## config.mk

```make
export PLATFORM = asap7
export DESIGN_NAME = rvx10_store_monitor
export DESIGN_NICKNAME = d
export VERILOG_FILES = /design/src/rtl/rvx10_store_monitor.sv
export SDC_FILE = /design/constraint.sdc
export NUM_CORES = 1
export LEC_CHECK = 0
export ABC_AREA = 1
export BUFFER_PORTS_ARGS = -buffer_cell BUFx3_ASAP7_75t_R
export CAP_MARGIN = 10
export CORE_MARGIN = 1.2
export CORE_UTILIZATION = 30
export CORNER = BC
export CTS_CLUSTER_DIAMETER = 20
export DETAILED_ROUTE_END_ITERATION = 12
export PLACE_DENSITY = 0.44
export SLEW_MARGIN = 30
export SYNTH_ARGS = -nofsm -noshare
export SYNTH_HDL_FRONTEND = slang
export SYNTH_SLANG_ARGS = --single-unit
```

## constraint.sdc

```tcl
# times in ps, capacitances in fF
create_clock -name clk -period 277 [get_ports clk]
set_input_delay 27.7 -clock clk [delete_from_list [all_inputs] [get_ports clk]]
set_output_delay 27.7 -clock clk [all_outputs]
set_load 10 [all_outputs]
```

## src/rtl/rvx10_store_monitor.sv

```systemverilog
// rvx10_store_monitor: logs core stores into a FIFO and judges test completion from a tohost write.
// Define RVX10_STORE_MON_WATCHDOG_EN to add a hang watchdog that times out after TIMEOUT store-free cycles.
module rvx10_store_monitor #(
  parameter int          DEPTH       = 8,
  parameter logic [31:0] TOHOST_ADDR = 32'h0000_0064,
  parameter logic [31:0] PASS_VALUE  = 32'd25,
  parameter int          TIMEOUT     = 4096
) (
  input  logic        clk,
  input  logic        reset,
  input  logic        mem_we,
  input  logic [31:0] addr,
  input  logic [31:0] result,
  output logic        log_valid,
  input  logic        log_ready,
  output logic [31:0] log_addr,
  output logic [31:0] log_data,
  output logic        overflow,
  output logic [15:0] store_count,
  output logic        done,
  output logic        pass,
  output logic [31:0] fail_code
);
  localparam int AW = $clog2(DEPTH);
  typedef enum logic [1:0] {RUN, PASS, FAIL, HANG} state_t;
  state_t state, state_n;
  logic [31:0] mem_a [DEPTH];
  logic [31:0] mem_d [DEPTH];
  logic [AW-1:0] rd_ptr, wr_ptr, rd_next;
  logic [AW:0] cnt, cnt_n, rest;
  logic store, full, pop, push, wd_hit;
  assign store   = state == RUN && mem_we;
  assign full    = cnt == (AW+1)'(DEPTH);
  assign pop     = log_valid && log_ready;
  assign push    = store && (!full || pop);
  assign rd_next = rd_ptr + AW'(pop);
  assign rest    = cnt - (AW+1)'(pop);
  assign cnt_n   = rest + (AW+1)'(push);
  assign log_valid = cnt != '0;
`ifdef RVX10_STORE_MON_WATCHDOG_EN
  logic [31:0] wd;
  always_ff @(posedge clk)
    if (!reset) wd <= '0;
    else if (store) wd <= '0;
    else if (state == RUN) wd <= wd + 32'd1;
  assign wd_hit = state == RUN && wd == 32'(TIMEOUT);
`else
  localparam int unused_timeout = TIMEOUT;
  assign wd_hit = 1'b0;
`endif
  always_ff @(posedge clk)
    if (!reset) state <= RUN;
    else state <= state_n;
  always_comb begin
    state_n = state;
    if (state == RUN)
      state_n = (store && addr == TOHOST_ADDR) ? (result == PASS_VALUE ? PASS : FAIL)
              : wd_hit ? HANG : RUN;
  end
  always_comb begin
    done = state != RUN;
    pass = state == PASS;
  end
  always_ff @(posedge clk)
    if (!reset) fail_code <= '0;
    else if (state == RUN && state_n == FAIL) fail_code <= result;
    else if (state == RUN && state_n == HANG) fail_code <= 32'hDEAD_0001;
  always_ff @(posedge clk)
    if (push) begin
      mem_a[wr_ptr] <= addr;
      mem_d[wr_ptr] <= result;
    end
  // Head is registered: an entry pushed into an otherwise-empty FIFO bypasses the array.
  always_ff @(posedge clk)
    if (!reset) begin
      rd_ptr      <= '0;
      wr_ptr      <= '0;
      cnt         <= '0;
      log_addr    <= '0;
      log_data    <= '0;
      overflow    <= 1'b0;
      store_count <= '0;
    end else begin
      rd_ptr <= rd_next;
      wr_ptr <= wr_ptr + AW'(push);
      cnt    <= cnt_n;
      if ((push || pop) && cnt_n != '0) begin
        log_addr <= rest == '0 ? addr : mem_a[rd_next];
        log_data <= rest == '0 ? result : mem_d[rd_next];
      end
      if (store && !push) overflow <= 1'b1;
      if (store && store_count != 16'hFFFF) store_count <= store_count + 16'd1;
    end
endmodule
```

==> impl_metrics.toml, run 1 <==
[timing]
finalSetupTns_ps = 0
slew_headroom_pct = 51.1
skew_ps = 8.21
hold_viol = 0
final_max_slew_viol_count = 0
rsz0062_at_grt = "true"
max_freq_mhz = 3720
worst_pin_slew_ps = 156
setup_viol = 0
fin_crit_sh_pct = 97.0
period_needed_ps = 269

[logic_synthesis]
synth_top_area_share_pct = 38.4
yosysTopAreaCell = "DFFHQNx1"
synth.distinct_cells = 27
yosysWarnings = 1
synth-seq-cells = 637
synth_nets = 4045
netlist_instances = 3977
ys.flop_type = "DFFHQNx1"
synth_common_cells = "DFFHQNx1, NAND2x1, NOR2x1"
netlist_top_cells_area = "DFFHQNx1, OAI21x1, NAND2x1, NOR2x1, OA21x2"
yosysMostFrequentCell = "DFFHQNx1"
syn_area_um2 = 484
avgSynthCellArea_um2 = 0.122
seq_area_frac_synth_pct = 38.4
async_reset_ff_share_pct = 0

[detailed_routing]
drc_errors = 0
drt-total-wl_um = 13000
via_count = 33900
dr.first_iter.drc_count = 394
drt_pass1_iterations = 4
wl_per_cell_um = 2.67
viasPerCell = 6.97
ant_nets = 0

[clock_network]
cts_root_buffer = "BUFx8"
cts_tree = "done"
path_clk_slew_ps = 13
cts_sinks = 637
htreeDepth = 2
cts_buffers = 39
clkLatencyLatePin_ps = 78
clk_path_buf_depth = 3

[setup_path]
worstSetupPathType = "register to register"
end_kind = "register"
cp.arrival_ps = 332
cp_max_fo = 14
crit_slowest_cell = "DFFHQNx2"
cp_cell_sequence = "AND2x4 > NAND2x1 > AO21x1 > INVx1 > AND3x1 > NAND2x2 > BUFx6f > BUFx10 > OAI21x1 > OAI21x1 > NOR2x1 > NOR2x1"
crit_path_start_kind = "register"
crit_required_ps = 341
slowest_delay_ps = 50

[die]
ioPinCount = 184
core_region_area_um2 = 1600
start_util_pct = 30.2
dieArea_um2 = 1810
die_y_um = 42.6
core.rowCount = 148
die_x_um = 42.6

[final_layout]
layout-drive-gt1-share_pct = 25.0
areaGrowthSynthToFinish_pct = 16.2
seq_area_um2 = 186
multi_input_area_um2 = 255
n_fill_cell = 7929
n_antenna_cell = 0
final_nets = 4540

[place]
gp_congestion = 0.550
dp_hpwl_um = 8720
io_buffers = 183

[grt]
grtUsageTotal_pct = 8.54
grt_start_max_net_pins = 61
grt_pass1_vias = 30600
grt_pass1_wl_um = 19100
grt-ovfl-total = 0

[pwr]
leakage_nw = 369
comb_power_share_pct = 44.3
max-vdd-ir-drop_mv = 6.96
p_per_area_nw_per_um2 = 24700
switching_share_pct = 39.6
pwr-share-seq_pct = 35.3
switchingPower_w = 0.00550
intPower_w = 0.00838
power.total_w = 0.0139
clkPwrFrac_pct = 20.5

[run_status]
outcome = "complete, no violations"

[worst_hold_path]
hp-class = "input port to register"

[run]
drv_cap = 0
==> cells in the final DEF (no fill, tap or decap), types with 4 or more instances in the layout <==
cell      instances
AND2x2           10
BUFx12            5
AND4x1           14
INVx1           467
OA21x2          245
AOI211x1         68
NAND2x2          14
NOR2x1          623
XOR2x2           11
BUFx2           291
AOI21x1         120
NOR2x2            6
AND3x1           15
BUFx16f          36
BUFx8             5
AO21x1          280
BUFx24           10
BUFx4f           14
INVx2             4
BUFx6f          117
DFFHQNx1        636
NAND2x1         623
OAI21x1         521
BUFx3           340
NAND3x1           4
==> critical path: cells and delay by family, from the launching register on <==
family / cells / cell delay [ps]
AO/OA/AOI/OAI: 3 / 47
buffers and inverters: 3 / 52
flip-flops: 1 / 50
AND/OR/NAND/NOR: 6 / 85
==> power groups by stage <==
stage	clock network, W	registers (W)	logic [W]
6_report	0.00284	0.00489	0.00615
5_1_grt	0.00299	0.00492	0.00646
4_1_cts	0.00289	0.00490	0.00613
3_5_place_dp	0	0.00501	0.00599
3_3_place_gp	0	0.00501	0.00599
2_1_floorplan	0	0.00499	0.00474
==> cell families (layout without fill, tap and decap cells) <==
group / Yosys count / after routing / share of synthesized area, %
xor+xnor: 14 / 14 / 0.464
flops: 637 / 637 / 38.4
compound gates: 1234 / 1234 / 28.1
simple gates: 1316 / 1316 / 24.0
buf+inv: 776 / 1298 / 9.05
==> sequential cells by signal (all words and copies together) (netlist names) <==
signal / count
log_addr: 32
wr_ptr: 3
rd_ptr: 3
overflow: 1
mem_d: 256
mem_a: 256
store_count: 16
state: 2
log_data: 32
cnt: 4
fail_code: 32
==> area by class of cell <==
cell class / instances / area share, %
clock buffers: 64 / 2.66
clock inverters: 4 / 0.179
inverters: 473 / 3.70
multi-input cells: 2564 / 45.4
flip-flops and latches: 637 / 33.0
well taps: 371 / 1.92
repair buffers: 757 / 13.1
==> through the flow <==
step	util (%)	setup WS (ps)	hold slack (ps)	instance area (µm²)	std cells
floorplan	-	3.67	32.5	484	3977
global placement	32.6	5.71	36.0	522	4499
detailed placement	32.6	4.68	36.2	522	4499
CTS	34.9	3.86	0.489	559	4846
global route	35.1	-5.42	3.51	562	4870
finish	35.1	8.27	8.82	562	4870
==> final timing paths <==
path | startpoint | endpoint | slack, ps | depth (start not counted)
setup / recovery | cnt[0] | log_data[25] | 8 | 12
hold / removal | addr[21] | mem_a[0][21] | 9 | 5
setup reg to reg | cnt[0] | log_data[25] | 8 | 12
hold reg to reg | store_count[2] | store_count[2] | 36 | 1
==> metal layers <==
layer | vias to the layer above | routed length [µm] | track usage (%)
M1 | 13500 | - | -
M5 | 0 | 199 | 1.02
M7 | - | 0 | 0
M2 | 19200 | 6180 | 22.3
M3 | 1030 | 6020 | 16.7
M6 | 0 | 0 | 0
M4 | 177 | 622 | 1.51
==> repair_timing <==
item	in CTS	in global routing
endpoints found under the setup margin	0	124
endpoints found under the hold margin	609	0
hold buffers	279	0
gates resized for setup	0	21
setup buffers	0	23
No activity file was read; power rests on OpenSTA's default activity.
==> run 2: changes to the inputs <==
Settings changed: CORE_UTILIZATION 30 to 55, PLACE_DENSITY 0.44 to 0.72, RECOVER_POWER from default to 100.
==> run 2 against run 1 <==
  * Non-clock buffer count shrank 119
  * Clock-buffer cell count shrank 7
  * First-iteration DRC count grew 29%
  * Total power shrank 2.3%
  * Final cell count fell by 4.5%
  * Critical path depth fell by 4
  * Register-to-register slack got worse by 6 ps
  * Utilization is 28 points higher
  * Flip-flop and latch count did not move
  * Clock power shrank 5%
  * Sequential share of layout area increased by 0.89 points
==> impl_metrics.toml, run 2 (same netlist as run 1, synthesis figures left out) <==
[final_layout]
n_antenna_cell = 0
final_cell_area_um2 = 547
areaGrowthSynthToFinish_pct = 13.1
layout.cells.most_common = "DFFHQNx1"
final_nets = 4418
largestRegisters = "mem_a (256), mem_d (256)"
layout-drive-gt1-share_pct = 22.8
mostFrequentLayoutCells = "DFFHQNx1, NAND2x1, NOR2x1, OAI21x1, INVx1"
final_cells = 4650

[place]
dp_hpwl_um = 7000
io_buffers = 183
dpl_cell_area_um2 = 511
gp_congestion = 0.562
pre_cts_slack_ps = -3.70
place_inst = 4321

[detailed_routing]
m4_length_um = 986
ant_nets = 0
drc_errors = 0
drt-total-wl_um = 10800
via_count = 33900
viasPerCell = 7.29
m3_length_um = 5350
wl_m2_um = 4250
dr.first_iter.drc_count = 509
wl_per_cell_um = 2.32
drt_pass1_iterations = 4

[setup_path]
end_kind = "register"
r2r_slack_ps = 2
crit_slowest_cell = "DFFHQNx2"
crit_required_ps = 338
setup.worst_path.end = "mem_a[6][28]"
cp_top_family = "simple AND/OR/NAND/NOR gates"
reg2reg_to = "mem_a[6][28]"
worstSetupPathType = "register to register"
cp_max_fo = 61
r2r_cells = 8
crit_start = "cnt[0]"
r2r-start = "cnt[0]"
cp.arrival_ps = 336
cp_num_cells = 8
cp.buffers_inverters = 2
crit_path_start_kind = "register"
cp_cell_sequence = "AND2x4 > NAND2x1 > OAI21x1 > OR4x2 > BUFx24 > NAND2x2 > OA21x2 > BUFx2"
slowest_delay_ps = 52

[die]
core_region_area_um2 = 871
ioPinCount = 184
die_x_um = 32.1
die_y_um = 32.1
core.rowCount = 109
start_util_pct = 55.6
dieArea_um2 = 1030

[worst_hold_path]
hp-class = "input port to register"
min-delay-start = "result[30]"

[clock_network]
clkLatencyLatePin_ps = 74
path_clk_slew_ps = 13
htreeDepth = 2
cts_sinks = 637
clk_path_buf_depth = 3
cts_buffers = 36
cts_root_buffer = "BUFx8"
cts_tree = "done"

[timing]
hold_viol = 0
setup_viol = 0
fin_crit_sh_pct = 99.2
period_needed_ps = 275
rsz0062_at_grt = "true"
worst_pin_slew_ps = 182
fin_ws_ps = 2.14
finalSetupTns_ps = 0
skew_ps = 7.94
max_freq_mhz = 3640
slew_headroom_pct = 43.3
final_max_slew_viol_count = 0

[pwr]
comb_power_share_pct = 44.0
p_per_area_nw_per_um2 = 24800
switching_share_pct = 39.4
leakage_nw = 355
pwr-share-seq_pct = 36.1
intPower_w = 0.00821
switchingPower_w = 0.00534
max-vdd-ir-drop_mv = 7.82
power.total_w = 0.0136
clkPwrFrac_pct = 19.9

[run_status]
outcome = "complete, no violations"

[grt]
grtUsageTotal_pct = 12.4
grt_pass1_wl_um = 16600
grt_start_max_net_pins = 75
grt_pass1_vias = 30200
grt-ovfl-total = 0

[run]
drv_cap = 0
## run 2: repair_timing
item                                    4_1_cts  5_1_grt
hold buffers                                248        2
gates resized for setup                       1       26
hold endpoints to repair                    531        2
endpoints found under the setup margin        8      103
pin swaps                                     0        7
setup buffers                                 0       13
gates cloned                                  0        1
## run 2: per-layer routing
metal	vias to the layer above	part of all wire (%)	GRT usage, %
M6	0	0.019	0
M1	13300	-	-
M7	-	0	0
M2	18700	39	30.5
M3	1719	50	25.9
M5	2	1.9	1.70
M4	185	9.1	2.08
## run 2: final cells by class
type                            count  area (µm²)
Clock buffer                       57        14.1
Inverter                          473        20.8
Multi-Input combinational cell   2564         255
Tap cell                          273        7.96
Timing Repair Buffer              638        62.6
Fill cell                        4678         323
Sequential cell                   637         186
Clock inverter                      8       0.787
## run 2: worst register-to-register path: stages, from the launching register on
cell,delay (ps)
DFFHQNx2,52
AND2x4,25
NAND2x1,13
OAI21x1,14
OR4x2,39
BUFx24,24
NAND2x2,66
OA21x2,19
BUFx2,14
## run 2: worst min path at each step
stage	endpoint	slack, ps	cells after the start
after floorplan	fail_code[15]	33	2
after global placement	store_count[2]	36	1
after detailed placement	store_count[9]	36	1
after CTS	mem_d[6][30]	0.04	4
after global routing	mem_a[2][31]	1	4
final	mem_d[6][30]	6	4
## run 2: metrics by stage
| stage | util, % | hold WS [ps] |
|---|---|---|
| 6_report | 62.9 | 6.10 |
| 4_1_cts | 62.5 | 0.0436 |
| 2_1_floorplan | - | 32.5 |
| 3_5_place_dp | 58.7 | 36.4 |
| 3_3_place_gp | 58.7 | 35.8 |
| 5_1_grt | 62.9 | 1.03 |
## run 2: power by group through the flow
stage / sequential, W / clock, W / combinational (W)
finish: 0.00489 / 0.00270 / 0.00596
global route: 0.00492 / 0.00281 / 0.00621
CTS: 0.00490 / 0.00271 / 0.00591
global placement: 0.00501 / 0 / 0.00575
floorplan: 0.00499 / 0 / 0.00474
detailed placement: 0.00501 / 0 / 0.00577
==> run 3: changes to the inputs <==
Settings changed: BUFFER_PORTS_ARGS -buffer_cell BUFx3_ASAP7_75t_R to default, DONT_BUFFER_PORTS from default to 1, PLACE_DENSITY 0.72 to 0.7.
==> run 3 against run 2 <==
  * The flow now finishes with violations (setup timing)
  * Sequential share of layout area up 0.13 points
  * Critical path depth up 4
  * Register-to-register slack worse by 59 ps
  * Utilization down 0.24 points
  * Wire length up 3.0%
==> impl_metrics.toml, run 3 (same netlist as run 1, synthesis figures left out) <==
[worst_hold_path]
min-delay-start = "result[8]"
worstHoldPathCells = 6
hp-class = "input port to register"
holdPathEnd = "log_data[8]"

[die]
die_x_um = 32.1
die_y_um = 32.1
ioPinCount = 184
core.rowCount = 109
dieArea_um2 = 1030
start_util_pct = 55.6
core_region_area_um2 = 871

[grt]
grt_pass1_wl_um = 16500
grt_pass1_vias = 29800
grtUsageTotal_pct = 12.4
grt_start_max_net_pins = 61
grt-ovfl-total = 0

[timing]
fin_ws_ps = -57.1
hold_viol = 0
final_max_slew_viol_count = 0
period_needed_ps = 334
slew_headroom_pct = 14.4
rsz0062_at_grt = "true"
max_freq_mhz = 2990
worst_pin_slew_ps = 274
setup_viol = 108
skew_ps = 10.5
fin_crit_sh_pct = 121

[pwr]
p_per_area_nw_per_um2 = 25000
switchingPower_w = 0.00542
clkPwrFrac_pct = 20.1
power.total_w = 0.0136
max-vdd-ir-drop_mv = 12.3
leakage_nw = 354
comb_power_share_pct = 44.0
switching_share_pct = 39.7
intPower_w = 0.00822
pwr-share-seq_pct = 35.9

[detailed_routing]
ant_nets = 0
drt-total-wl_um = 11100
drc_errors = 0
viasPerCell = 7.40
wl_per_cell_um = 2.42
via_count = 34000
dr.first_iter.drc_count = 543
drt_pass1_iterations = 5

[setup_path]
cp.buffers_inverters = 2
crit_top_cell = "OAI21x1"
r2r_cells = 12
crit_required_ps = 338
crit_slowest_cell = "DFFHQNx2"
cp.arrival_ps = 395
reg2reg_to = "log_data[21]"
cp_top_family = "compound AO/OA/AOI/OAI gates"
slowest_delay_ps = 50
cp_cell_sequence = "NAND2x1 > OAI21x1 > BUFx6f > NOR2x2 > BUFx10 > OAI21x1 > NAND2x1 > OAI21x1 > OAI21x1 > OAI21x1 > NOR2x2 > NOR2x1"
r2r-start = "cnt[1]"
r2r_slack_ps = -57
cp_max_fo = 49
worstSetupPathType = "register to register"
end_kind = "register"
crit_path_start_kind = "register"

[final_layout]
mostFrequentLayoutCells = "DFFHQNx1, NAND2x1, NOR2x1, OAI21x1, INVx1"
layout-drive-gt1-share_pct = 22.6
areaGrowthSynthToFinish_pct = 12.7
n_fill_cell = 4663
largestRegisters = "mem_a (256), mem_d (256)"
final_nets = 4360
n_antenna_cell = 0
seq_area_um2 = 186
multi_input_area_um2 = 258
final_cell_area_um2 = 545
layout.cells.most_common = "DFFHQNx1"

[clock_network]
cts_buffers = 35
clk_path_buf_depth = 3
cts_tree = "done"
cts_sinks = 637
htreeDepth = 2
path_clk_slew_ps = 14
clkLatencyLatePin_ps = 76
cts_root_buffer = "BUFx8"

[place]
dpl_cell_area_um2 = 493
gp_congestion = 0.567
dp_hpwl_um = 7000
io_buffers = 0

[run_status]
violations = "setup timing"
outcome = "finished, violations left"

[run]
drv_cap = 0
## run 3: cell types whose count changed in the layout (fill, tap and decap cells not counted), moves of 3 or more
cell	previous run	this run
BUFx4f	9	14
NOR2x1	623	604
BUFx12	6	9
BUFx6f	80	65
NAND2x2	12	30
NAND2x1	625	607
BUFx3	280	99
BUFx2	260	371
BUFx12f	10	16
BUFx16f	32	35
NOR2x2	6	25
## run 3: power groups by stage
stage                     clock network [W]  logic, W  registers, W
after floorplan                           0   0.00474       0.00499
after global placement                    0   0.00539       0.00501
after detailed placement                  0   0.00541       0.00501
after CTS                           0.00275   0.00562       0.00490
after global routing                0.00284   0.00624       0.00492
final                               0.00274   0.00601       0.00489
## run 3: worst reg2reg max path: stages, from the launching register on
cell	delay [ps]
DFFHQNx2	50
NAND2x1	11
OAI21x1	16
BUFx6f	19
NOR2x2	11
BUFx10	27
OAI21x1	125
NAND2x1	11
OAI21x1	11
OAI21x1	9
OAI21x1	15
NOR2x2	11
NOR2x1	8
## run 3: stage by stage
| step | hold slack [ps] | setup TNS [ps] | setup slack, ps | cells | utilization [%] |
|---|---|---|---|---|---|
| 2_1_floorplan | 32.5 | 0 | 3.67 | 3977 | - |
| 4_1_cts | 0.0456 | 0 | 0.306 | 4546 | 61.4 |
| 5_1_grt | 2.43 | -2262 | -55.1 | 4590 | 62.6 |
| 6_report | 5.43 | -1370 | -57.1 | 4590 | 62.6 |
| 3_3_place_gp | 33.1 | -8.64 | -2.20 | 4127 | 56.6 |
| 3_5_place_dp | 33.4 | -39.2 | -5.56 | 4127 | 56.6 |
## run 3: how the worst max path moves through the flow
stage / cells past startpoint / from / end / slack [ps]
finish: 12 / cnt[1] / log_data[21] / -57
global route: 12 / cnt[1] / log_data[22] / -55
CTS: 13 / cnt[1] / log_data[28] / 0.3
detailed placement: 11 / cnt[1] / log_data[3] / -6
global placement: 11 / cnt[1] / log_data[9] / -2
floorplan: 13 / cnt[2] / log_addr[0] / 4
## run 3: metal layers
metal  global-route usage [%]  wire length, µm
M7                          0                0
M5                       1.71              214
M4                       2.49             1090
M3                       24.9             5340
M6                          0                0
M2                       31.3             4470
## run 3: cell type report
class                   count  area share (%)
repair buffers            581            10.6
clock buffers              54            2.59
well taps                 273            1.46
flip-flops and latches    637            34.1
inverters                 473            3.81
multi-input cells        2564            47.2
clock inverters             8           0.206
## run 3: timing repair
action	CTS	global route
setup buffers	2	35
gates cloned	0	8
hold endpoints to repair	622	4
setup endpoints to repair	15	124
pin swaps	1	48
hold buffers	355	3
